<file path="config.mk">
export PLATFORM = ihp-sg13g2
export DESIGN_NAME = mem_arbiter_flat
export DESIGN_NICKNAME = d
export VERILOG_FILES = /design/src/rtl/mem_arbiter_pkg.sv /design/src/rtl/mem_arbiter_if.sv /design/src/rtl/mem_arbiter_prio.sv /design/src/rtl/mem_arbiter.sv /design/src/flat_wrapper.sv
export SDC_FILE = /design/constraint.sdc
export NUM_CORES = 1
export LEC_CHECK = 0
export BUFFER_PORTS_ARGS = -buffer_cell sg13g2_buf_2
export CAP_MARGIN = 20
export CORE_UTILIZATION = 26
export DETAILED_ROUTE_END_ITERATION = 6
export PLACE_DENSITY_LB_ADDON = 0.05
export SLEW_MARGIN = 0
export SYNTH_ARGS = -nofsm -noshare
export SYNTH_HDL_FRONTEND = slang
export SYNTH_SLANG_ARGS = --single-unit
</file>
<file path="constraint.sdc">
create_clock -name clk -period 1.1 [get_ports clk]
set_input_delay 0.22 -clock clk [delete_from_list [all_inputs] [get_ports clk]]
set_output_delay 0.22 -clock clk [all_outputs]
set_load 0.01 [all_outputs]
</file>
<file path="src/rtl/mem_arbiter_pkg.sv">
// Shared types and helpers for the I/D BRAM arbiter.
package mem_pkg;
  localparam int BRAM_ADDR_W      = 15;
  localparam int STARVE_LIMIT_DEF = 4;

  typedef enum logic [1:0] {
    OWN_NONE = 2'd0,
    OWN_I    = 2'd1,
    OWN_D    = 2'd2
  } rsp_owner_e;

  // Returns 1 when the access must be flagged as an error.
  // Partial-lane writes may use any byte offset; full-word accesses must be aligned.
  function automatic logic addr_ok(input logic [31:0] addr, input logic [3:0] we, input int aw);
    logic full_word;
    logic misaligned;
    logic out_of_range;
    full_word    = (we == 4'h0) || (we == 4'hF);
    misaligned   = full_word && (addr[1:0] != 2'b00);
    out_of_range = (addr >> (aw + 2)) != 32'd0;
    return misaligned || out_of_range;
  endfunction
endpackage

</file>
<file path="src/rtl/mem_arbiter_if.sv">
// Request/response bundle between the pipeline ports, the arbiter and the BRAM.
interface mem_arbiter_if #(parameter int ADDR_W = 15);
  logic              i_req_valid;
  logic              i_req_ready;
  logic [31:0]       i_req_addr;
  logic              i_rsp_valid;
  logic [31:0]       i_rsp_data;
  logic              i_rsp_err;

  logic              d_req_valid;
  logic              d_req_ready;
  logic [31:0]       d_req_addr;
  logic [3:0]        d_req_we;
  logic [31:0]       d_req_wdata;
  logic              d_rsp_valid;
  logic [31:0]       d_rsp_data;
  logic              d_rsp_err;

  logic [3:0]        mem_w_enable;
  logic [ADDR_W-1:0] mem_addr;
  logic [31:0]       mem_w_data;
  logic [31:0]       mem_r_data;

  modport slave (
    input  i_req_valid, i_req_addr,
    input  d_req_valid, d_req_addr, d_req_we, d_req_wdata,
    input  mem_r_data,
    output i_req_ready, i_rsp_valid, i_rsp_data, i_rsp_err,
    output d_req_ready, d_rsp_valid, d_rsp_data, d_rsp_err,
    output mem_w_enable, mem_addr, mem_w_data
  );

  modport master (
    output i_req_valid, i_req_addr,
    output d_req_valid, d_req_addr, d_req_we, d_req_wdata,
    output mem_r_data,
    input  i_req_ready, i_rsp_valid, i_rsp_data, i_rsp_err,
    input  d_req_ready, d_rsp_valid, d_rsp_data, d_rsp_err,
    input  mem_w_enable, mem_addr, mem_w_data
  );
endinterface

</file>
<file path="src/rtl/mem_arbiter_prio.sv">
// D-over-I priority grant with a starvation counter that forces an I grant.
module mem_arb_prio #(
  parameter int STARVE_LIMIT = 4
) (
  input  logic clk,
  input  logic rst,
  input  logic i_valid,
  input  logic d_valid,
  output logic grant_i,
  output logic grant_d
);
  localparam int CW = $clog2(STARVE_LIMIT + 1);
  localparam logic [CW-1:0] LIMIT = CW'(STARVE_LIMIT);

  logic [CW-1:0] starve_cnt;
  logic [CW-1:0] starve_nxt;
  logic          force_i;

  assign force_i = i_valid && (starve_cnt == LIMIT);
  assign grant_i = !rst && i_valid && (!d_valid || force_i);
  assign grant_d = !rst && d_valid && !grant_i;

  always_comb begin
    starve_nxt = starve_cnt;
    if (grant_i || !i_valid)
      starve_nxt = '0;
    else if (grant_d && (starve_cnt != LIMIT))
      starve_nxt = starve_cnt + 1'b1;
  end

  always_ff @(posedge clk or posedge rst) begin
    if (rst)
      starve_cnt <= '0;
    else
      starve_cnt <= starve_nxt;
  end
endmodule

</file>
<file path="src/rtl/mem_arbiter.sv">
// Shares one single-port BRAM between fetch (I) and load/store (D); responses
// return one cycle after grant, tagged to the granted requester.
module mem_arbiter
  import mem_pkg::*;
#(
  parameter int ADDR_W       = BRAM_ADDR_W,
  parameter int STARVE_LIMIT = STARVE_LIMIT_DEF
) (
  input  logic           clk,
  input  logic           rst,
  mem_arbiter_if.slave   bus
);
  logic       grant_i;
  logic       grant_d;
  logic       i_err;
  logic       d_err;
  rsp_owner_e owner_q;
  rsp_owner_e owner_d;
  logic       err_q;
  logic       err_d;

  mem_arb_prio #(.STARVE_LIMIT(STARVE_LIMIT)) u_prio (
    .clk     (clk),
    .rst     (rst),
    .i_valid (bus.i_req_valid),
    .d_valid (bus.d_req_valid),
    .grant_i (grant_i),
    .grant_d (grant_d)
  );

  assign i_err = addr_ok(bus.i_req_addr, 4'h0, ADDR_W);
  assign d_err = addr_ok(bus.d_req_addr, bus.d_req_we, ADDR_W);

  assign bus.i_req_ready = grant_i;
  assign bus.d_req_ready = grant_d;
  assign bus.mem_w_data  = bus.d_req_wdata;

  always_comb begin
    owner_d          = OWN_NONE;
    err_d            = 1'b0;
    bus.mem_w_enable = 4'h0;
    bus.mem_addr     = bus.d_req_addr[ADDR_W+1:2];
    if (grant_i) begin
      owner_d      = OWN_I;
      err_d        = i_err;
      bus.mem_addr = bus.i_req_addr[ADDR_W+1:2];
    end else if (grant_d) begin
      owner_d = OWN_D;
      err_d   = d_err;
      if (!d_err)
        bus.mem_w_enable = bus.d_req_we;
    end
  end

  // Reset clears the owner, which drops any response already in flight.
  always_ff @(posedge clk or posedge rst) begin
    if (rst) begin
      owner_q <= OWN_NONE;
      err_q   <= 1'b0;
    end else begin
      owner_q <= owner_d;
      err_q   <= err_d;
    end
  end

  assign bus.i_rsp_valid = (owner_q == OWN_I);
  assign bus.i_rsp_err   = (owner_q == OWN_I) && err_q;
  assign bus.i_rsp_data  = ((owner_q == OWN_I) && !err_q) ? bus.mem_r_data : 32'h0;

  assign bus.d_rsp_valid = (owner_q == OWN_D);
  assign bus.d_rsp_err   = (owner_q == OWN_D) && err_q;
  assign bus.d_rsp_data  = ((owner_q == OWN_D) && !err_q) ? bus.mem_r_data : 32'h0;
endmodule

</file>
<file path="src/flat_wrapper.sv">
// flat-port wrapper written by rule: the top's interface ports become plain ports
module mem_arbiter_flat import mem_pkg::*;
#(
  parameter int ADDR_W       = BRAM_ADDR_W,
  parameter int STARVE_LIMIT = STARVE_LIMIT_DEF
)
  (clk, rst, bus_i_req_valid, bus_i_req_addr, bus_d_req_valid, bus_d_req_addr, bus_d_req_we, bus_d_req_wdata, bus_mem_r_data, bus_i_req_ready, bus_i_rsp_valid, bus_i_rsp_data, bus_i_rsp_err, bus_d_req_ready, bus_d_rsp_valid, bus_d_rsp_data, bus_d_rsp_err, bus_mem_w_enable, bus_mem_addr, bus_mem_w_data);
  mem_arbiter_if #(.ADDR_W(ADDR_W)) bus_i ();
  input  logic clk;
  input  logic rst;
  input wire logic [$bits(bus_i.i_req_valid)-1:0] bus_i_req_valid;
  input wire logic [$bits(bus_i.i_req_addr)-1:0] bus_i_req_addr;
  input wire logic [$bits(bus_i.d_req_valid)-1:0] bus_d_req_valid;
  input wire logic [$bits(bus_i.d_req_addr)-1:0] bus_d_req_addr;
  input wire logic [$bits(bus_i.d_req_we)-1:0] bus_d_req_we;
  input wire logic [$bits(bus_i.d_req_wdata)-1:0] bus_d_req_wdata;
  input wire logic [$bits(bus_i.mem_r_data)-1:0] bus_mem_r_data;
  output wire logic [$bits(bus_i.i_req_ready)-1:0] bus_i_req_ready;
  output wire logic [$bits(bus_i.i_rsp_valid)-1:0] bus_i_rsp_valid;
  output wire logic [$bits(bus_i.i_rsp_data)-1:0] bus_i_rsp_data;
  output wire logic [$bits(bus_i.i_rsp_err)-1:0] bus_i_rsp_err;
  output wire logic [$bits(bus_i.d_req_ready)-1:0] bus_d_req_ready;
  output wire logic [$bits(bus_i.d_rsp_valid)-1:0] bus_d_rsp_valid;
  output wire logic [$bits(bus_i.d_rsp_data)-1:0] bus_d_rsp_data;
  output wire logic [$bits(bus_i.d_rsp_err)-1:0] bus_d_rsp_err;
  output wire logic [$bits(bus_i.mem_w_enable)-1:0] bus_mem_w_enable;
  output wire logic [$bits(bus_i.mem_addr)-1:0] bus_mem_addr;
  output wire logic [$bits(bus_i.mem_w_data)-1:0] bus_mem_w_data;
  assign bus_i.i_req_valid = bus_i_req_valid;
  assign bus_i.i_req_addr = bus_i_req_addr;
  assign bus_i.d_req_valid = bus_d_req_valid;
  assign bus_i.d_req_addr = bus_d_req_addr;
  assign bus_i.d_req_we = bus_d_req_we;
  assign bus_i.d_req_wdata = bus_d_req_wdata;
  assign bus_i.mem_r_data = bus_mem_r_data;
  assign bus_i_req_ready = bus_i.i_req_ready;
  assign bus_i_rsp_valid = bus_i.i_rsp_valid;
  assign bus_i_rsp_data = bus_i.i_rsp_data;
  assign bus_i_rsp_err = bus_i.i_rsp_err;
  assign bus_d_req_ready = bus_i.d_req_ready;
  assign bus_d_rsp_valid = bus_i.d_rsp_valid;
  assign bus_d_rsp_data = bus_i.d_rsp_data;
  assign bus_d_rsp_err = bus_i.d_rsp_err;
  assign bus_mem_w_enable = bus_i.mem_w_enable;
  assign bus_mem_addr = bus_i.mem_addr;
  assign bus_mem_w_data = bus_i.mem_w_data;
  mem_arbiter #(.ADDR_W(ADDR_W), .STARVE_LIMIT(STARVE_LIMIT)) u_core (.clk(clk), .rst(rst), .bus(bus_i));
endmodule
</file>
## Word level (Yosys, flattened, before mapping)

Index checks and enable logic that the tools add are counted.

| operators by class | value |
|---|---|
| multiplexer cells | 12 |
| reductions and logical operators | 27 |
| add/subtract/negate cells | 1 |
| equal/unequal tests | 5 |

Operator list:

| operator | count |
|---|---|
| 2-to-1 mux 32 bit | 2 |
| nonzero test 32 bit | 2 |
| 2-to-1 mux 15 bit | 1 |
| 2-to-1 mux 4 bit | 3 |
| logical AND 1 bit | 11 |
| 2-to-1 mux 3 bit | 2 |
| nonzero test 2 bit | 3 |
| logical NOT 1 bit | 5 |
| logical OR 1 bit | 5 |
| == test 4 bit (second input constant) | 1 |
| logical NOT 4 bit | 1 |
| 2-to-1 mux 2 bit | 2 |
| adder 3 x 1 -> 3 bit (second input constant) | 1 |
| == test 3 bit (second input constant) | 1 |
| inequality test 3 bit (second input constant) | 1 |
| == test 2 x 1 -> 1 bit (second input constant) | 1 |
| == test 2 bit (second input constant) | 1 |
| 2-to-1 mux 1 bit | 2 |

| word-level totals | value |
|---|---|
| bits of input ports | 136 |
| register bits after elaboration | 6 |
| output and inout port bits | 121 |

## Depth between registers and ports, before layout

Gate-level depths: netlist (run 1).

| depth | value |
|---|---|
| depth after elaboration | 9 |
| depth in mapped cells | 6 |
| depth with buffers taken out | 4 |

## By module

A second synthesis (run 1) with hierarchy kept.

| unflattened totals | value |
|---|---|
| cell total of the unflattened synthesis | 181 |
| area, all modules | 2117.4 sq um |

By module, submodules not included:

| module | times used | sequential area each (sq um) | cells each | area an instance (sq um) |
|---|---|---|---|---|
| mem_arbiter | 1 | 147.0 | 154 | 1741.8 |
| mem_arb_prio | 1 | 147.0 | 27 | 375.5 |

## Least setup slack after synthesis (run 1)

Ideal clock, no wire load.

| timing | value |
|---|---|
| kind | input to output |
| start | input port rst |
| end | output port bus_mem_addr[1] |
| slack | 0.025 ns |
| data arrival time | 0.855 ns |
| cell stages on the path | 6 |
| cells stage by stage | inv_1 nand2_1 a21o_1 buf_8 buf_16 mux2_1 |

| on the way | value |
|---|---|
| word-level cells in the longest chain between the ends | 4 |

Ends and longest elaborated chain:

| item | RTL line | RTL |
|---|---|---|
| start, declared | flat_wrapper.sv:10 | `input logic rst;` |
| logical NOT 1 bit (no line) | n/a |  |
| logical AND 1 bit (2 in a row) | mem_arbiter_prio.sv:20 | `assign grant_i = !rst && i_valid && (!d_valid \|\| force_i);` |
| 2-to-1 mux 15 bit | mem_arbiter.sv:43 | `if (grant_i) begin` |
| end, declared | flat_wrapper.sv:27 | `output wire logic [$bits(bus_i.mem_addr)-1:0] bus_mem_addr;` |

No other way between the ends.

## Worst setup path after layout (run 1)

| timing | value |
|---|---|
| start | register u_core.u_prio.starve_cnt[1] |
| end | output port bus_mem_addr[1] |

| on the way | value |
|---|---|
| word-level cells in the longest chain between the ends | 5 |

Ends and longest elaborated chain:

| item | RTL line | RTL |
|---|---|---|
| start, declared | mem_arbiter_prio.sv:15 | `logic [CW-1:0] starve_cnt;` |
| start signal, assigned | mem_arbiter_prio.sv:35 | `starve_cnt <= starve_nxt;` |
| == test 3 bit | mem_arbiter_prio.sv:19 | `assign force_i = i_valid && (starve_cnt == LIMIT);` |
| logical AND 1 bit | mem_arbiter_prio.sv:19 |  |
| logical OR 1 bit | mem_arbiter_prio.sv:20 |  |
| logical AND 1 bit | mem_arbiter_prio.sv:20 |  |
| 2-to-1 mux 15 bit | mem_arbiter.sv:43 |  |

No other way between the ends.

==> results of run 1 <==
-- path summary, 6_finish.rpt --
check | start | endpoint | slack [ns] | cells past startpoint
max in group asynchronous | rst | u_core.owner_q[1]$_DFF_PP0_ | 0.61 | 3
hold reg to reg | u_core.u_prio.starve_cnt[2]$_DFFE_PP0P_ | u_core.err_q$_DFF_PP0_ | 0.48 | 4
min in group asynchronous | rst | u_core.u_prio.starve_cnt[0]$_DFFE_PP0P_ | 0.47 | 3
setup reg to reg | u_core.u_prio.starve_cnt[1]$_DFFE_PP0P_ | u_core.u_prio.starve_cnt[2]$_DFFE_PP0P_ | 0.20 | 6
setup / recovery | u_core.u_prio.starve_cnt[1]$_DFFE_PP0P_ | bus_mem_addr[1] | -0.09 | 6
hold / removal | bus_d_req_valid | u_core.u_prio.starve_cnt[1]$_DFFE_PP0P_ | 0.27 | 3
-- power by group through the flow --
stage	Sequential [mW]	Clock, mW	Combinational [mW]
floorplan	0.316	0	0.192
global placement	0.314	0	0.382
detailed placement	0.314	0	0.381
CTS	0.314	0.149	0.432
global route	0.314	0.161	0.482
finish	0.314	0.147	0.448
-- synthesized netlist by cell type (all sizes together) --
| cell | number | area share |
|---|---|---|
| buf | 40 | 0.21 |
| or2 | 1 | 0.0042 |
| inv | 4 | 0.010 |
| and3 | 1 | 0.0059 |
| nand3 | 1 | 0.0042 |
| a221oi | 1 | 0.0067 |
| dfrbpq | 6 | 0.14 |
| xor2 | 1 | 0.0067 |
| mux2 | 16 | 0.13 |
| and2 | 72 | 0.30 |
| nor2 | 3 | 0.012 |
| a21o | 2 | 0.012 |
| xnor2 | 1 | 0.0067 |
| a22oi | 2 | 0.010 |
| nor4 | 7 | 0.051 |
| nor3 | 2 | 0.0084 |
| and4 | 4 | 0.027 |
| o21ai | 2 | 0.0084 |
| nand2 | 4 | 0.015 |
| nor2b | 7 | 0.033 |
-- per-layer routing --
layer | part of all wire | GRT usage | routed length [µm] | up-vias
Metal2 | 0.56 | 0.181 | 5280 | 806
Metal3 | 0.44 | 0.125 | 4200 | 6
Metal5 | 0 | 0 | 0 | -
Metal1 | - | - | - | 935
Metal4 | 0.0013 | 0.000599 | 12 | 0
-- cell type report --
class | instances | area (µm²) | area share
clock buffer | 3 | 43.5 | 0.0102
multi-input combinational | 127 | 1410 | 0.330
sequential | 6 | 298 | 0.0698
timing repair buffer | 230 | 2480 | 0.582
inverter | 4 | 34.5 | 0.00809
-- registers in the layout, indices dropped and copies added, names as in the netlist --
signal	count
u_core.err_q	1
u_core.owner_q	2
u_core.u_prio.starve_cnt	3
-- metrics by stage --
step / utilization / power (mW) / TNS [ns]
floorplan: - / 0.508 / 0
global placement: 0.472 / 0.696 / -0.572
finish: 0.540 / 0.908 / -3.70
CTS: 0.526 / 0.895 / -3.68
global route: 0.540 / 0.957 / -8.93
detailed placement: 0.472 / 0.695 / -0.608
-- worst reg2reg max path: cells and delay by family (launching register included) --
family,cells,stage delay [ns]
buf+inv,2,0.18
simple gates,1,0.11
xor+xnor,1,0.12
compound gates,2,0.19
flops,1,0.19
-- logic make-up after synthesis --
group | share of synthesized area
AND/OR/NAND/NOR | 0.463
buffers and inverters | 0.215
multiplexers | 0.135
AO/OA/AOI/OAI | 0.0370
flip-flops | 0.136
XOR/XNOR | 0.0135
-- repair_timing --
item,in CTS,in global routing
resized for setup,34,6
endpoints found under the setup margin,81,84
pin swaps,56,9
gates cloned,0,0
setup buffers,6,4
==> report_table.html, run 1 <==
<table>
<tr><th>Metric</th><th>Value</th></tr>
<tr><th colspan="2">Place</th></tr>
<tr><td>Port buffer count</td><td>approximately 190</td></tr>
<tr><td>Estimated wirelength of the detail-placed design</td><td>between 8000 and 9000 µm</td></tr>
<tr><td>Placed Area</td><td>3720 µm²</td></tr>
<tr><td>Final Wtd Congestion</td><td>0.601</td></tr>
<tr><td>Setup WS pre-CTS</td><td>-0.111 ns</td></tr>
<tr><td>Cell total after placement</td><td>357</td></tr>
<tr><th colspan="2">Detailed routing</th></tr>
<tr><td>Via density per instance</td><td>4.72</td></tr>
<tr><td>Via Count</td><td>1747</td></tr>
<tr><td>Avg WL per Cell</td><td>25.7 µm</td></tr>
<tr><td>Antenna violation net count after detailed routing</td><td>0</td></tr>
<tr><td>Final WL</td><td>9500 µm</td></tr>
<tr><td>Iter 0 DRT Violations</td><td>89</td></tr>
<tr><td>Length of the first detailed-routing pass in iterations</td><td>4</td></tr>
<tr><td>Final routed DRC violation total</td><td>0</td></tr>
<tr><th colspan="2">STA</th></tr>
<tr><td>Final worst-path setup slack</td><td>-0.0914 ns</td></tr>
<tr><td>Final count of hold timing violations</td><td>0</td></tr>
<tr><td>Final critical-path share of the clock period</td><td>1.08</td></tr>
<tr><td>Hold Slack</td><td>0.269 ns</td></tr>
<tr><td>Setup violation total in the final timing report</td><td>78</td></tr>
<tr><td>Worst slew margin relative to its limit</td><td>0.936</td></tr>
<tr><td>Number of max-fanout violations in the final report</td><td>0</td></tr>
<tr><td>Minimum clock period after layout</td><td>1.19 ns</td></tr>
<tr><td>Transition time of the tightest slew-check pin</td><td>0.161 ns</td></tr>
<tr><td>Clock Skews</td><td>0.00162 ns</td></tr>
<tr><td>Slew Viols, Final</td><td>0</td></tr>
<tr><td>RSZ-0062 raised after global routing</td><td>yes</td></tr>
<tr><td>Maximum achievable frequency</td><td>0.839 GHz</td></tr>
<tr><th colspan="2">Setup path</th></tr>
<tr><td>Kind of critical path</td><td>register to output port</td></tr>
<tr><td>Crit path capture type</td><td>output port</td></tr>
<tr><td>Stage delay of the slowest cell on the critical path</td><td>0.18 ns</td></tr>
<tr><td>Cell with the most instances on the worst path</td><td>buf_2</td></tr>
<tr><td>CP bufs+invs</td><td>2</td></tr>
<tr><td>Master of the slowest instance on the critical path</td><td>dfrbpq_1</td></tr>
<tr><td>Critical Path AT</td><td>0.97 ns</td></tr>
<tr><td>CP Cell Sequence</td><td>nor2_2, nand2_2, a21o_2, buf_2, mux2_1, buf_2</td></tr>
<tr><td>Crit-path leading delay family</td><td>buffers and inverters</td></tr>
<tr><td>Data required time of the critical path</td><td>0.88 ns</td></tr>
<tr><td>Startpoint kind of the worst setup timing path</td><td>register</td></tr>
<tr><td>Peak fanout along the critical path</td><td>5</td></tr>
<tr><th colspan="2">Power and ir drop</th></tr>
<tr><td>Peak supply drop</td><td>3.14 mV</td></tr>
<tr><td>Clock share of power</td><td>0.162</td></tr>
<tr><td>Net switching component of the power</td><td>between 200 and 250 µW</td></tr>
<tr><td>Proportion of power drawn by combinational gates</td><td>0.493</td></tr>
<tr><td>Part of the total power dissipated in sequential elements</td><td>0.345</td></tr>
<tr><td>Leakage power figure</td><td>266 nW</td></tr>
<tr><td>Net Sw Frac</td><td>0.236</td></tr>
<tr><td>Pwr Density</td><td>between 200 and 250 nW/µm²</td></tr>
<tr><td>Cell-internal power</td><td>694 µW</td></tr>
<tr><th colspan="2">Run status</th></tr>
<tr><td>Violated checks</td><td>negative setup slack</td></tr>
<tr><td>Run status</td><td>finished with violations</td></tr>
<tr><th colspan="2">Die</th></tr>
<tr><td>Number of placed I/O pins</td><td>257</td></tr>
<tr><td>Taps Inserted</td><td>0</td></tr>
<tr><td>Die Y</td><td>126 µm</td></tr>
<tr><td>Die width</td><td>126 µm</td></tr>
<tr><td>Std-Cell Rows</td><td>23</td></tr>
<tr><td>Initial standard-cell utilization of the core</td><td>0.273</td></tr>
<tr><td>Core box area</td><td>7890 µm²</td></tr>
<tr><td>DIE AREA</td><td>roughly 16000 µm²</td></tr>
<tr><th colspan="2">Global routing</th></tr>
<tr><td>Global-route wire length before repair</td><td>13000 µm</td></tr>
<tr><td>Number of global-route vias before repair</td><td>about 1800</td></tr>
<tr><td>Remaining global-route overflow</td><td>0</td></tr>
<tr><td>Pin count of the biggest net entering global routing</td><td>9</td></tr>
<tr><td>Antenna violations before repair</td><td>0</td></tr>
<tr><td>GRT Overall Usage</td><td>0.0750</td></tr>
<tr><th colspan="2">Clock tree</th></tr>
<tr><td>Clock transition at the registers of the reported paths</td><td>0.03 ns</td></tr>
<tr><td>CTS hold repair buffers</td><td>0</td></tr>
<tr><td>Cell at the root of the clock tree</td><td>buf_4</td></tr>
<tr><td>Clock network latency to the later pin of the worst-skew pair</td><td>around 0.16 ns</td></tr>
<tr><td>Clock tree from TritonCTS</td><td>built</td></tr>
<tr><td>TritonCTS sink count</td><td>6</td></tr>
<tr><td>Max Root-Sink Buffers</td><td>2</td></tr>
<tr><td>Number of buffers created by CTS</td><td>3</td></tr>
<tr><td>Number of H-tree branching levels</td><td>1</td></tr>
<tr><th colspan="2">Cells and area</th></tr>
<tr><td>Antenna Diode Count</td><td>0</td></tr>
<tr><td>Cell Count, Final, Fillers Out</td><td>370</td></tr>
<tr><td>Leading cell type in the layout, fill and taps excluded</td><td>buf_2</td></tr>
<tr><td>Layout area overhead</td><td>97.6%</td></tr>
<tr><td>Highest-count cells in the layout ignoring fill and taps</td><td>buf_2 (191), and2_1 (72), buf_1 (20), mux2_1 (16), buf_8 (12)</td></tr>
<tr><td>Final design area excluding fillers</td><td>4260 µm²</td></tr>
<tr><td>Number of filler instances in the final layout</td><td>483</td></tr>
<tr><td>Nets@finish</td><td>508</td></tr>
<tr><td>Layout cell share with drive strength beyond 1</td><td>0.611</td></tr>
<tr><th colspan="2">Logic synthesis</th></tr>
<tr><td>Post-Synthesis Net Count</td><td>approximately 310</td></tr>
<tr><td>Synth Register Bits</td><td>6</td></tr>
<tr><td>Post-Synthesis Cells</td><td>177</td></tr>
<tr><td>Sequential area share after synthesis</td><td>0.136</td></tr>
<tr><td>Synthesized area divided by synthesized cell count</td><td>12.2 µm²</td></tr>
<tr><td>Yosys synthesis warning count</td><td>1</td></tr>
<tr><td>Count of distinct cell types in the synthesized netlist</td><td>26</td></tr>
<tr><td>Netlist Area Pre-Place</td><td>2160 µm²</td></tr>
<tr><th colspan="2">Flow run</th></tr>
<tr><td>Max-cap violations</td><td>0</td></tr>
<tr><th colspan="2">Hold path</th></tr>
<tr><td>Hold crit path type</td><td>input port to register</td></tr>
</table>
No activity file was read; power rests on OpenSTA's default activity.
==> run 2: changes to the inputs <==
--- a/config.mk
+++ b/config.mk
@@ -7,6 +7,7 @@
 export LEC_CHECK = 0
 export BUFFER_PORTS_ARGS = -buffer_cell sg13g2_buf_2
 export CAP_MARGIN = 20
+export CORE_MARGIN = 22
 export CORE_UTILIZATION = 26
 export DETAILED_ROUTE_END_ITERATION = 6
 export PLACE_DENSITY_LB_ADDON = 0.05
==> constraint.sdc (replaced) <==
create_clock -name clk -period 1.05 [get_ports clk]
set_input_delay 0.21 -clock clk [delete_from_list [all_inputs] [get_ports clk]]
set_output_delay 0.21 -clock clk [all_outputs]
set_load 0.01 [all_outputs]
==> report_table.html, run 2 (same netlist as run 1, synthesis figures left out) <==
<table>
<tr><th>Metric</th><th>Value</th></tr>
<tr><th colspan="2">Setup path</th></tr>
<tr><td>Critical Path AT</td><td>0.99 ns</td></tr>
<tr><td>Crit-path leading delay family</td><td>simple AND/OR/NAND/NOR gates</td></tr>
<tr><td>Critical path startpoint</td><td>bus_d_req_addr[19]</td></tr>
<tr><td>Cell with the most instances on the worst path</td><td>and4_1</td></tr>
<tr><td>Stage delay of the slowest cell on the critical path</td><td>approximately 0.19 ns</td></tr>
<tr><td>Data required time of the critical path</td><td>roughly 0.84 ns</td></tr>
<tr><td>CP Cell Sequence</td><td>buf_16, nor4_2, and4_1, and4_1, and2_1, buf_2</td></tr>
<tr><td>Kind of critical path</td><td>input port to output port</td></tr>
<tr><td>Worst reg2reg endpoint</td><td>u_core.u_prio.starve_cnt[2]$_DFFE_PP0P_</td></tr>
<tr><td>Peak fanout along the critical path</td><td>4</td></tr>
<tr><td>Crit path capture type</td><td>output port</td></tr>
<tr><td>Minimum setup slack among reg-to-reg paths</td><td>0.21 ns</td></tr>
<tr><td>Master of the slowest instance on the critical path</td><td>and4_1</td></tr>
<tr><td>Stages on worst setup path</td><td>6</td></tr>
<tr><td>Endpoint of the most critical setup path</td><td>bus_mem_w_enable[0]</td></tr>
<tr><td>CP bufs+invs</td><td>2</td></tr>
<tr><td>Startpoint kind of the worst setup timing path</td><td>input port</td></tr>
<tr><td>R2R depth</td><td>5</td></tr>
<tr><td>Worst r2r src</td><td>u_core.u_prio.starve_cnt[0]$_DFFE_PP0P_</td></tr>
<tr><th colspan="2">STA</th></tr>
<tr><td>Worst slew margin relative to its limit</td><td>0.934</td></tr>
<tr><td>Final critical-path share of the clock period</td><td>1.14</td></tr>
<tr><td>Minimum clock period after layout</td><td>approximately 1.2 ns</td></tr>
<tr><td>Number of max-fanout violations in the final report</td><td>0</td></tr>
<tr><td>Slew Viols, Final</td><td>0</td></tr>
<tr><td>Transition time of the tightest slew-check pin</td><td>around 0.17 ns</td></tr>
<tr><td>Setup violation total in the final timing report</td><td>84</td></tr>
<tr><td>Hold Slack</td><td>0.236 ns</td></tr>
<tr><td>Final count of hold timing violations</td><td>0</td></tr>
<tr><td>Clock Skews</td><td>0.000382 ns</td></tr>
<tr><td>Total negative setup slack</td><td>-8.33 ns</td></tr>
<tr><td>Final worst-path setup slack</td><td>-0.146 ns</td></tr>
<tr><td>RSZ-0062 raised after global routing</td><td>yes</td></tr>
<tr><td>Maximum achievable frequency</td><td>0.836 GHz</td></tr>
<tr><th colspan="2">Place</th></tr>
<tr><td>Placed Area</td><td>3710 µm²</td></tr>
<tr><td>Port buffer count</td><td>192</td></tr>
<tr><td>Estimated wirelength of the detail-placed design</td><td>9550 µm</td></tr>
<tr><td>Final Wtd Congestion</td><td>0.620</td></tr>
<tr><th colspan="2">Die</th></tr>
<tr><td>Std-Cell Rows</td><td>23</td></tr>
<tr><td>Number of placed I/O pins</td><td>257</td></tr>
<tr><td>Taps Inserted</td><td>0</td></tr>
<tr><td>DIE AREA</td><td>between 15000 and 20000 µm²</td></tr>
<tr><td>Die Y</td><td>around 140 µm</td></tr>
<tr><td>Initial standard-cell utilization of the core</td><td>0.273</td></tr>
<tr><td>Die width</td><td>135 µm</td></tr>
<tr><td>Core box area</td><td>7890 µm²</td></tr>
<tr><th colspan="2">Clock tree</th></tr>
<tr><td>Clock tree from TritonCTS</td><td>built</td></tr>
<tr><td>Number of H-tree branching levels</td><td>1</td></tr>
<tr><td>Max Root-Sink Buffers</td><td>2</td></tr>
<tr><td>CTS hold repair buffers</td><td>0</td></tr>
<tr><td>Cell at the root of the clock tree</td><td>buf_4</td></tr>
<tr><td>Clock transition at the registers of the reported paths</td><td>0.03 ns</td></tr>
<tr><td>TritonCTS sink count</td><td>6</td></tr>
<tr><td>Clock network latency to the later pin of the worst-skew pair</td><td>0.16 ns</td></tr>
<tr><td>Number of buffers created by CTS</td><td>3</td></tr>
<tr><th colspan="2">Cells and area</th></tr>
<tr><td>End-of-flow core utilization</td><td>0.532</td></tr>
<tr><td>Register with the most flip-flops</td><td>u_core.u_prio.starve_cnt</td></tr>
<tr><td>Max reg flops</td><td>3</td></tr>
<tr><td>Final design area excluding fillers</td><td>~4200 µm²</td></tr>
<tr><td>Antenna Diode Count</td><td>0</td></tr>
<tr><td>Largest registers in the final layout</td><td>u_core.u_prio.starve_cnt: 3 flops, u_core.owner_q: 2 flops, u_core.err_q: 1 flops</td></tr>
<tr><td>Layout area overhead</td><td>94.8%</td></tr>
<tr><td>Layout cell share with drive strength beyond 1</td><td>0.609</td></tr>
<tr><td>Highest-count cells in the layout ignoring fill and taps</td><td>buf_2 (192), and2_1 (72), buf_1 (21), mux2_1 (16), buf_8 (13)</td></tr>
<tr><td>Nets@finish</td><td>509</td></tr>
<tr><td>Leading cell type in the layout, fill and taps excluded</td><td>buf_2</td></tr>
<tr><th colspan="2">Detailed routing</th></tr>
<tr><td>Final WL</td><td>~11000 µm</td></tr>
<tr><td>Length of the first detailed-routing pass in iterations</td><td>4</td></tr>
<tr><td>Metal2 layer wirelength in the final routing</td><td>6230 µm</td></tr>
<tr><td>Final routed DRC violation total</td><td>0</td></tr>
<tr><td>WL Metal3</td><td>4390 µm</td></tr>
<tr><td>Avg WL per Cell</td><td>between 20 and 30 µm</td></tr>
<tr><td>Via Count</td><td>between 1500 and 2000</td></tr>
<tr><td>Iter 0 DRT Violations</td><td>76</td></tr>
<tr><td>Routed wl Metal4</td><td>21 µm</td></tr>
<tr><td>Via density per instance</td><td>4.73</td></tr>
<tr><td>Antenna violation net count after detailed routing</td><td>0</td></tr>
<tr><th colspan="2">Power and ir drop</th></tr>
<tr><td>Leakage power figure</td><td>274 nW</td></tr>
<tr><td>Post-route total power</td><td>949 µW</td></tr>
<tr><td>Peak supply drop</td><td>2.05 mV</td></tr>
<tr><td>Pwr Density</td><td>between 200 and 250 nW/µm²</td></tr>
<tr><th colspan="2">Global routing</th></tr>
<tr><td>Pin count of the biggest net entering global routing</td><td>9</td></tr>
<tr><td>Antenna violations before repair</td><td>0</td></tr>
<tr><td>Number of global-route vias before repair</td><td>roughly 1800</td></tr>
<tr><td>GRT Overall Usage</td><td>0.0732</td></tr>
<tr><td>Remaining global-route overflow</td><td>0</td></tr>
<tr><td>Global-route wire length before repair</td><td>14000 µm</td></tr>
<tr><th colspan="2">Hold path</th></tr>
<tr><td>Hold crit path type</td><td>input port to register</td></tr>
<tr><th colspan="2">Run status</th></tr>
<tr><td>Run status</td><td>finished with violations</td></tr>
<tr><td>Violated checks</td><td>negative setup slack</td></tr>
<tr><th colspan="2">Flow run</th></tr>
<tr><td>Max-cap violations</td><td>0</td></tr>
</table>
run 2: cell count changes in the layout (fill, tap and decap cells not counted), sizes merged:
cell,previous run,this run
buf,233,234
run 2: what timing repair did:
action                                  4_1_cts  5_1_grt
pin swaps                                    33       42
gates resized for setup                      17       18
setup buffers                                 8        5
endpoints found under the setup margin       84       85
run 2: per-layer routing:
layer / up-vias / GRT usage / share of wire
Metal4: 0 / 0.000788 / 0.0020
Metal5: - / 0 / 0
Metal1: 937 / - / -
Metal3: 10 / 0.110 / 0.41
Metal2: 808 / 0.193 / 0.59
run 2: worst min-delay path by stage:
stage / from / end / slack (ns) / depth (start not counted)
floorplan: bus_i_req_valid / u_core.u_prio.starve_cnt[2]$_DFFE_PP0P_ / 0.30 / 1
global placement: bus_i_req_valid / u_core.u_prio.starve_cnt[2]$_DFFE_PP0P_ / 0.40 / 2
detailed placement: bus_i_req_valid / u_core.u_prio.starve_cnt[0]$_DFFE_PP0P_ / 0.40 / 2
CTS: bus_i_req_valid / u_core.u_prio.starve_cnt[0]$_DFFE_PP0P_ / 0.24 / 2
global route: bus_i_req_valid / u_core.u_prio.starve_cnt[0]$_DFFE_PP0P_ / 0.24 / 2
finish: bus_i_req_valid / u_core.u_prio.starve_cnt[2]$_DFFE_PP0P_ / 0.24 / 2
run 2: layout make-up:
type / instances / area [µm²]
inverter: 4 / 23.6
fill: 467 / 3690
multi-input combinational: 127 / 1410
clock buffer: 3 / 43.5
timing repair buffer: 231 / 2430
sequential: 6 / 298
run 2: where the power goes:
part / total [mW] / internal (mW) / switching (mW)
clock: 0.153 / 0.104 / 0.0490
combinational: 0.468 / 0.294 / 0.175
sequential: 0.328 / 0.323 / 0.00480
run 2: stage by stage:
stage          cells  worst slack, ns
3_5_place_dp     357           -0.166
3_3_place_gp     357           -0.122
6_report         371           -0.146
5_1_grt          371           -0.200
4_1_cts          367           -0.147
2_1_floorplan    177           0.0356
==> run 3: changes to the inputs <==
--- a/config.mk
+++ b/config.mk
@@ -11,7 +11,10 @@
 export CORE_UTILIZATION = 26
 export DETAILED_ROUTE_END_ITERATION = 6
 export PLACE_DENSITY_LB_ADDON = 0.05
+export SKIP_CTS_REPAIR_TIMING = 1
+export SKIP_LAST_GASP = 1
 export SLEW_MARGIN = 0
 export SYNTH_ARGS = -nofsm -noshare
 export SYNTH_HDL_FRONTEND = slang
+export SYNTH_HIERARCHICAL = 1
 export SYNTH_SLANG_ARGS = --single-unit
==> report_table.html, run 3 <==
<table>
<tr><th>Metric</th><th>Value</th></tr>
<tr><th colspan="2">Setup path</th></tr>
<tr><td>Worst reg2reg endpoint</td><td>u_core/err_q$_DFF_PP0_</td></tr>
<tr><td>R2R depth</td><td>8</td></tr>
<tr><td>Endpoint of the most critical setup path</td><td>bus_mem_addr[14]</td></tr>
<tr><td>Critical path startpoint</td><td>u_core/u_prio/starve_cnt[1]$_DFFE_PP0P_</td></tr>
<tr><td>Data required time of the critical path</td><td>0.84 ns</td></tr>
<tr><td>Peak fanout along the critical path</td><td>6</td></tr>
<tr><td>Crit path capture type</td><td>output port</td></tr>
<tr><td>Critical Path AT</td><td>1.12 ns</td></tr>
<tr><td>Kind of critical path</td><td>register to output port</td></tr>
<tr><td>Minimum setup slack among reg-to-reg paths</td><td>~0.030 ns</td></tr>
<tr><td>Startpoint kind of the worst setup timing path</td><td>register</td></tr>
<tr><td>Worst r2r src</td><td>u_core/u_prio/starve_cnt[1]$_DFFE_PP0P_</td></tr>
<tr><th colspan="2">Power and ir drop</th></tr>
<tr><td>Leakage power figure</td><td>262 nW</td></tr>
<tr><td>Post-route total power</td><td>approximately 950 µW</td></tr>
<tr><td>Pwr Density</td><td>226 nW/µm²</td></tr>
<tr><td>Peak supply drop</td><td>6.27 mV</td></tr>
<tr><th colspan="2">Die</th></tr>
<tr><td>Initial standard-cell utilization of the core</td><td>0.271</td></tr>
<tr><td>Std-Cell Rows</td><td>23</td></tr>
<tr><td>Die width</td><td>134 µm</td></tr>
<tr><td>Core box area</td><td>7800 µm²</td></tr>
<tr><td>Number of placed I/O pins</td><td>257</td></tr>
<tr><td>Taps Inserted</td><td>0</td></tr>
<tr><td>Die Y</td><td>about 130 µm</td></tr>
<tr><td>DIE AREA</td><td>18000 µm²</td></tr>
<tr><th colspan="2">Global routing</th></tr>
<tr><td>GRT Overall Usage</td><td>0.0721</td></tr>
<tr><td>Remaining global-route overflow</td><td>0</td></tr>
<tr><td>Pin count of the biggest net entering global routing</td><td>9</td></tr>
<tr><td>Number of global-route vias before repair</td><td>approximately 1900</td></tr>
<tr><td>Global-route wire length before repair</td><td>13800 µm</td></tr>
<tr><td>Antenna violations before repair</td><td>0</td></tr>
<tr><th colspan="2">Cells and area</th></tr>
<tr><td>Register with the most flip-flops</td><td>u_core/u_prio/starve_cnt</td></tr>
<tr><td>Highest-count cells in the layout ignoring fill and taps</td><td>buf_2 (199), and2_1 (71), buf_1 (26), mux2_1 (15), buf_8 (11)</td></tr>
<tr><td>Layout area overhead</td><td>97.7%</td></tr>
<tr><td>Antenna Diode Count</td><td>0</td></tr>
<tr><td>Sequential cell area in the final layout</td><td>~300 µm²</td></tr>
<tr><td>Nets@finish</td><td>521</td></tr>
<tr><td>Number of filler instances in the final layout</td><td>486</td></tr>
<tr><td>Final design area excluding fillers</td><td>4190 µm²</td></tr>
<tr><td>Cell Count, Final, Fillers Out</td><td>384</td></tr>
<tr><td>Leading cell type in the layout, fill and taps excluded</td><td>buf_2</td></tr>
<tr><td>Layout cell share with drive strength beyond 1</td><td>0.602</td></tr>
<tr><td>Largest registers in the final layout</td><td>u_core/u_prio/starve_cnt: 3 flops, u_core/owner_q: 2 flops, u_core/err_q: 1 flops</td></tr>
<tr><td>Area of the multi-input gates</td><td>1410 µm²</td></tr>
<tr><td>Max reg flops</td><td>3</td></tr>
<tr><th colspan="2">STA</th></tr>
<tr><td>Worst slew margin relative to its limit</td><td>0.924</td></tr>
<tr><td>Maximum achievable frequency</td><td>0.752 GHz</td></tr>
<tr><td>RSZ-0062 raised after global routing</td><td>yes</td></tr>
<tr><td>Final count of hold timing violations</td><td>0</td></tr>
<tr><td>Slew Viols, Final</td><td>0</td></tr>
<tr><td>Final critical-path share of the clock period</td><td>1.27</td></tr>
<tr><td>Minimum clock period after layout</td><td>1.33 ns</td></tr>
<tr><td>Final worst-path setup slack</td><td>-0.280 ns</td></tr>
<tr><td>Transition time of the tightest slew-check pin</td><td>0.190 ns</td></tr>
<tr><td>Number of max-fanout violations in the final report</td><td>0</td></tr>
<tr><td>Setup violation total in the final timing report</td><td>84</td></tr>
<tr><td>Clock Skews</td><td>around 0.0020 ns</td></tr>
<tr><th colspan="2">Logic synthesis</th></tr>
<tr><td>Top cells by area in the synthesized netlist</td><td>and2_1 (30%), dfrbpq_1 (14%), mux2_1 (13%)</td></tr>
<tr><td>Synthesized area divided by synthesized cell count</td><td>between 10 and 15 µm²</td></tr>
<tr><td>Yosys synthesis warning count</td><td>5</td></tr>
<tr><td>Top-count cell post-synth</td><td>and2_1</td></tr>
<tr><td>Top cell type by total area after synthesis</td><td>and2_1</td></tr>
<tr><td>Post-Synthesis Cells</td><td>about 180</td></tr>
<tr><td>Count of distinct cell types in the synthesized netlist</td><td>23</td></tr>
<tr><td>Sequential area share after synthesis</td><td>0.139</td></tr>
<tr><td>Netlist Area Pre-Place</td><td>between 2000 and 2500 µm²</td></tr>
<tr><td>Ranking of synthesized cells by instance count</td><td>and2_1 (71), buf_1 (32), mux2_1 (15)</td></tr>
<tr><td>Post-Synthesis Net Count</td><td>317</td></tr>
<tr><td>Fraction of post-synthesis cell area in the top cell type by area</td><td>0.304</td></tr>
<tr><td>Top FF cell, synth</td><td>dfrbpq_1</td></tr>
<tr><td>Synth Register Bits</td><td>6</td></tr>
<tr><th colspan="2">Run status</th></tr>
<tr><td>Violated checks</td><td>negative setup slack</td></tr>
<tr><td>Run status</td><td>finished with violations</td></tr>
<tr><th colspan="2">Detailed routing</th></tr>
<tr><td>Final routed DRC violation total</td><td>0</td></tr>
<tr><td>Routed wl Metal4</td><td>68 µm</td></tr>
<tr><td>Length of the first detailed-routing pass in iterations</td><td>3</td></tr>
<tr><td>WL Metal3</td><td>5800 µm</td></tr>
<tr><td>Via density per instance</td><td>around 4.7</td></tr>
<tr><td>Via Count</td><td>1787</td></tr>
<tr><td>Iter 0 DRT Violations</td><td>38</td></tr>
<tr><td>Antenna violation net count after detailed routing</td><td>0</td></tr>
<tr><td>Final WL</td><td>about 10000 µm</td></tr>
<tr><td>Metal2 layer wirelength in the final routing</td><td>4560 µm</td></tr>
<tr><td>Avg WL per Cell</td><td>approximately 27 µm</td></tr>
<tr><th colspan="2">Clock tree</th></tr>
<tr><td>Clock tree from TritonCTS</td><td>built</td></tr>
<tr><td>Cell at the root of the clock tree</td><td>buf_4</td></tr>
<tr><td>Clock transition at the registers of the reported paths</td><td>~0.03 ns</td></tr>
<tr><td>Number of buffers created by CTS</td><td>3</td></tr>
<tr><td>Clock network latency to the later pin of the worst-skew pair</td><td>about 0.16 ns</td></tr>
<tr><td>Max Root-Sink Buffers</td><td>2</td></tr>
<tr><td>TritonCTS sink count</td><td>6</td></tr>
<tr><td>Number of H-tree branching levels</td><td>1</td></tr>
<tr><th colspan="2">Place</th></tr>
<tr><td>Cell total after placement</td><td>368</td></tr>
<tr><td>Placed Area</td><td>roughly 3800 µm²</td></tr>
<tr><td>Final Wtd Congestion</td><td>0.652</td></tr>
<tr><td>Port buffer count</td><td>192</td></tr>
<tr><td>Estimated wirelength of the detail-placed design</td><td>9420 µm</td></tr>
<tr><th colspan="2">Flow run</th></tr>
<tr><td>Max-cap violations</td><td>0</td></tr>
<tr><th colspan="2">Hold path</th></tr>
<tr><td>Hold crit path type</td><td>input port to register</td></tr>
</table>
[run 3: cell families after synthesis]
family / after synthesis / synth area share
simple gates: 104 / 0.487
mux: 15 / 0.129
buf+inv: 45 / 0.198
compound gates: 11 / 0.0480
flops: 6 / 0.139
[run 3: metrics by stage]
step | util | setup TNS, ns | worst slack [ns] | hold WS (ns)
2_1_floorplan | - | -0.483 | -0.0476 | 0.296
3_3_place_gp | 0.488 | -1.91 | -0.118 | 0.407
3_5_place_dp | 0.488 | -1.97 | -0.148 | 0.400
4_1_cts | 0.495 | -14.00 | -0.305 | 0.277
5_1_grt | 0.536 | -16.92 | -0.361 | 0.288
6_report | 0.536 | -11.67 | -0.280 | 0.273
[run 3: worst max-delay path: stages, from the launching register on]
cell	delay, ns
dfrbpq_2	0.18
nand2b_2	0.10
o21ai_1	0.09
and3_2	0.21
buf_4	0.13
mux2_1	0.16
buf_2	0.09
[run 3: area by class of cell]
type                       count  area share
sequential                     6      0.0715
multi-input combinational    130       0.337
inverter                       5     0.00650
timing repair buffer         239       0.573
clock buffer                   4      0.0121
[run 3: routing by layer]
layer	share of wire	up-vias	track usage
Metal5	0	-	0
Metal4	0.0065	0	0.00265
Metal3	0.56	20	0.142
Metal2	0.44	797	0.143
Metal1	-	970	-
[run 3: worst min-delay path by stage]
stage                                                  from                                 endpoint  slack [ns]  cells after the start
floorplan                                   bus_i_req_valid  u_core/u_prio/starve_cnt[2]$_DFFE_PP0P_        0.30                      2
global placement    u_core/u_prio/starve_cnt[0]$_DFFE_PP0P_  u_core/u_prio/starve_cnt[1]$_DFFE_PP0P_        0.41                      3
detailed placement  u_core/u_prio/starve_cnt[2]$_DFFE_PP0P_  u_core/u_prio/starve_cnt[2]$_DFFE_PP0P_        0.40                      3
CTS                                      bus_i_req_addr[24]                   u_core/err_q$_DFF_PP0_        0.28                      3
global route                             bus_i_req_addr[24]                   u_core/err_q$_DFF_PP0_        0.29                      3
finish                                   bus_i_req_addr[23]                   u_core/err_q$_DFF_PP0_        0.27                      3
[run 3: report_power, final]
group	total (mW)	switching (mW)	internal, mW
registers	0.325	0.00424	0.321
logic	0.455	0.174	0.281
clock network	0.164	0.0497	0.115
total	0.945	0.228	0.717
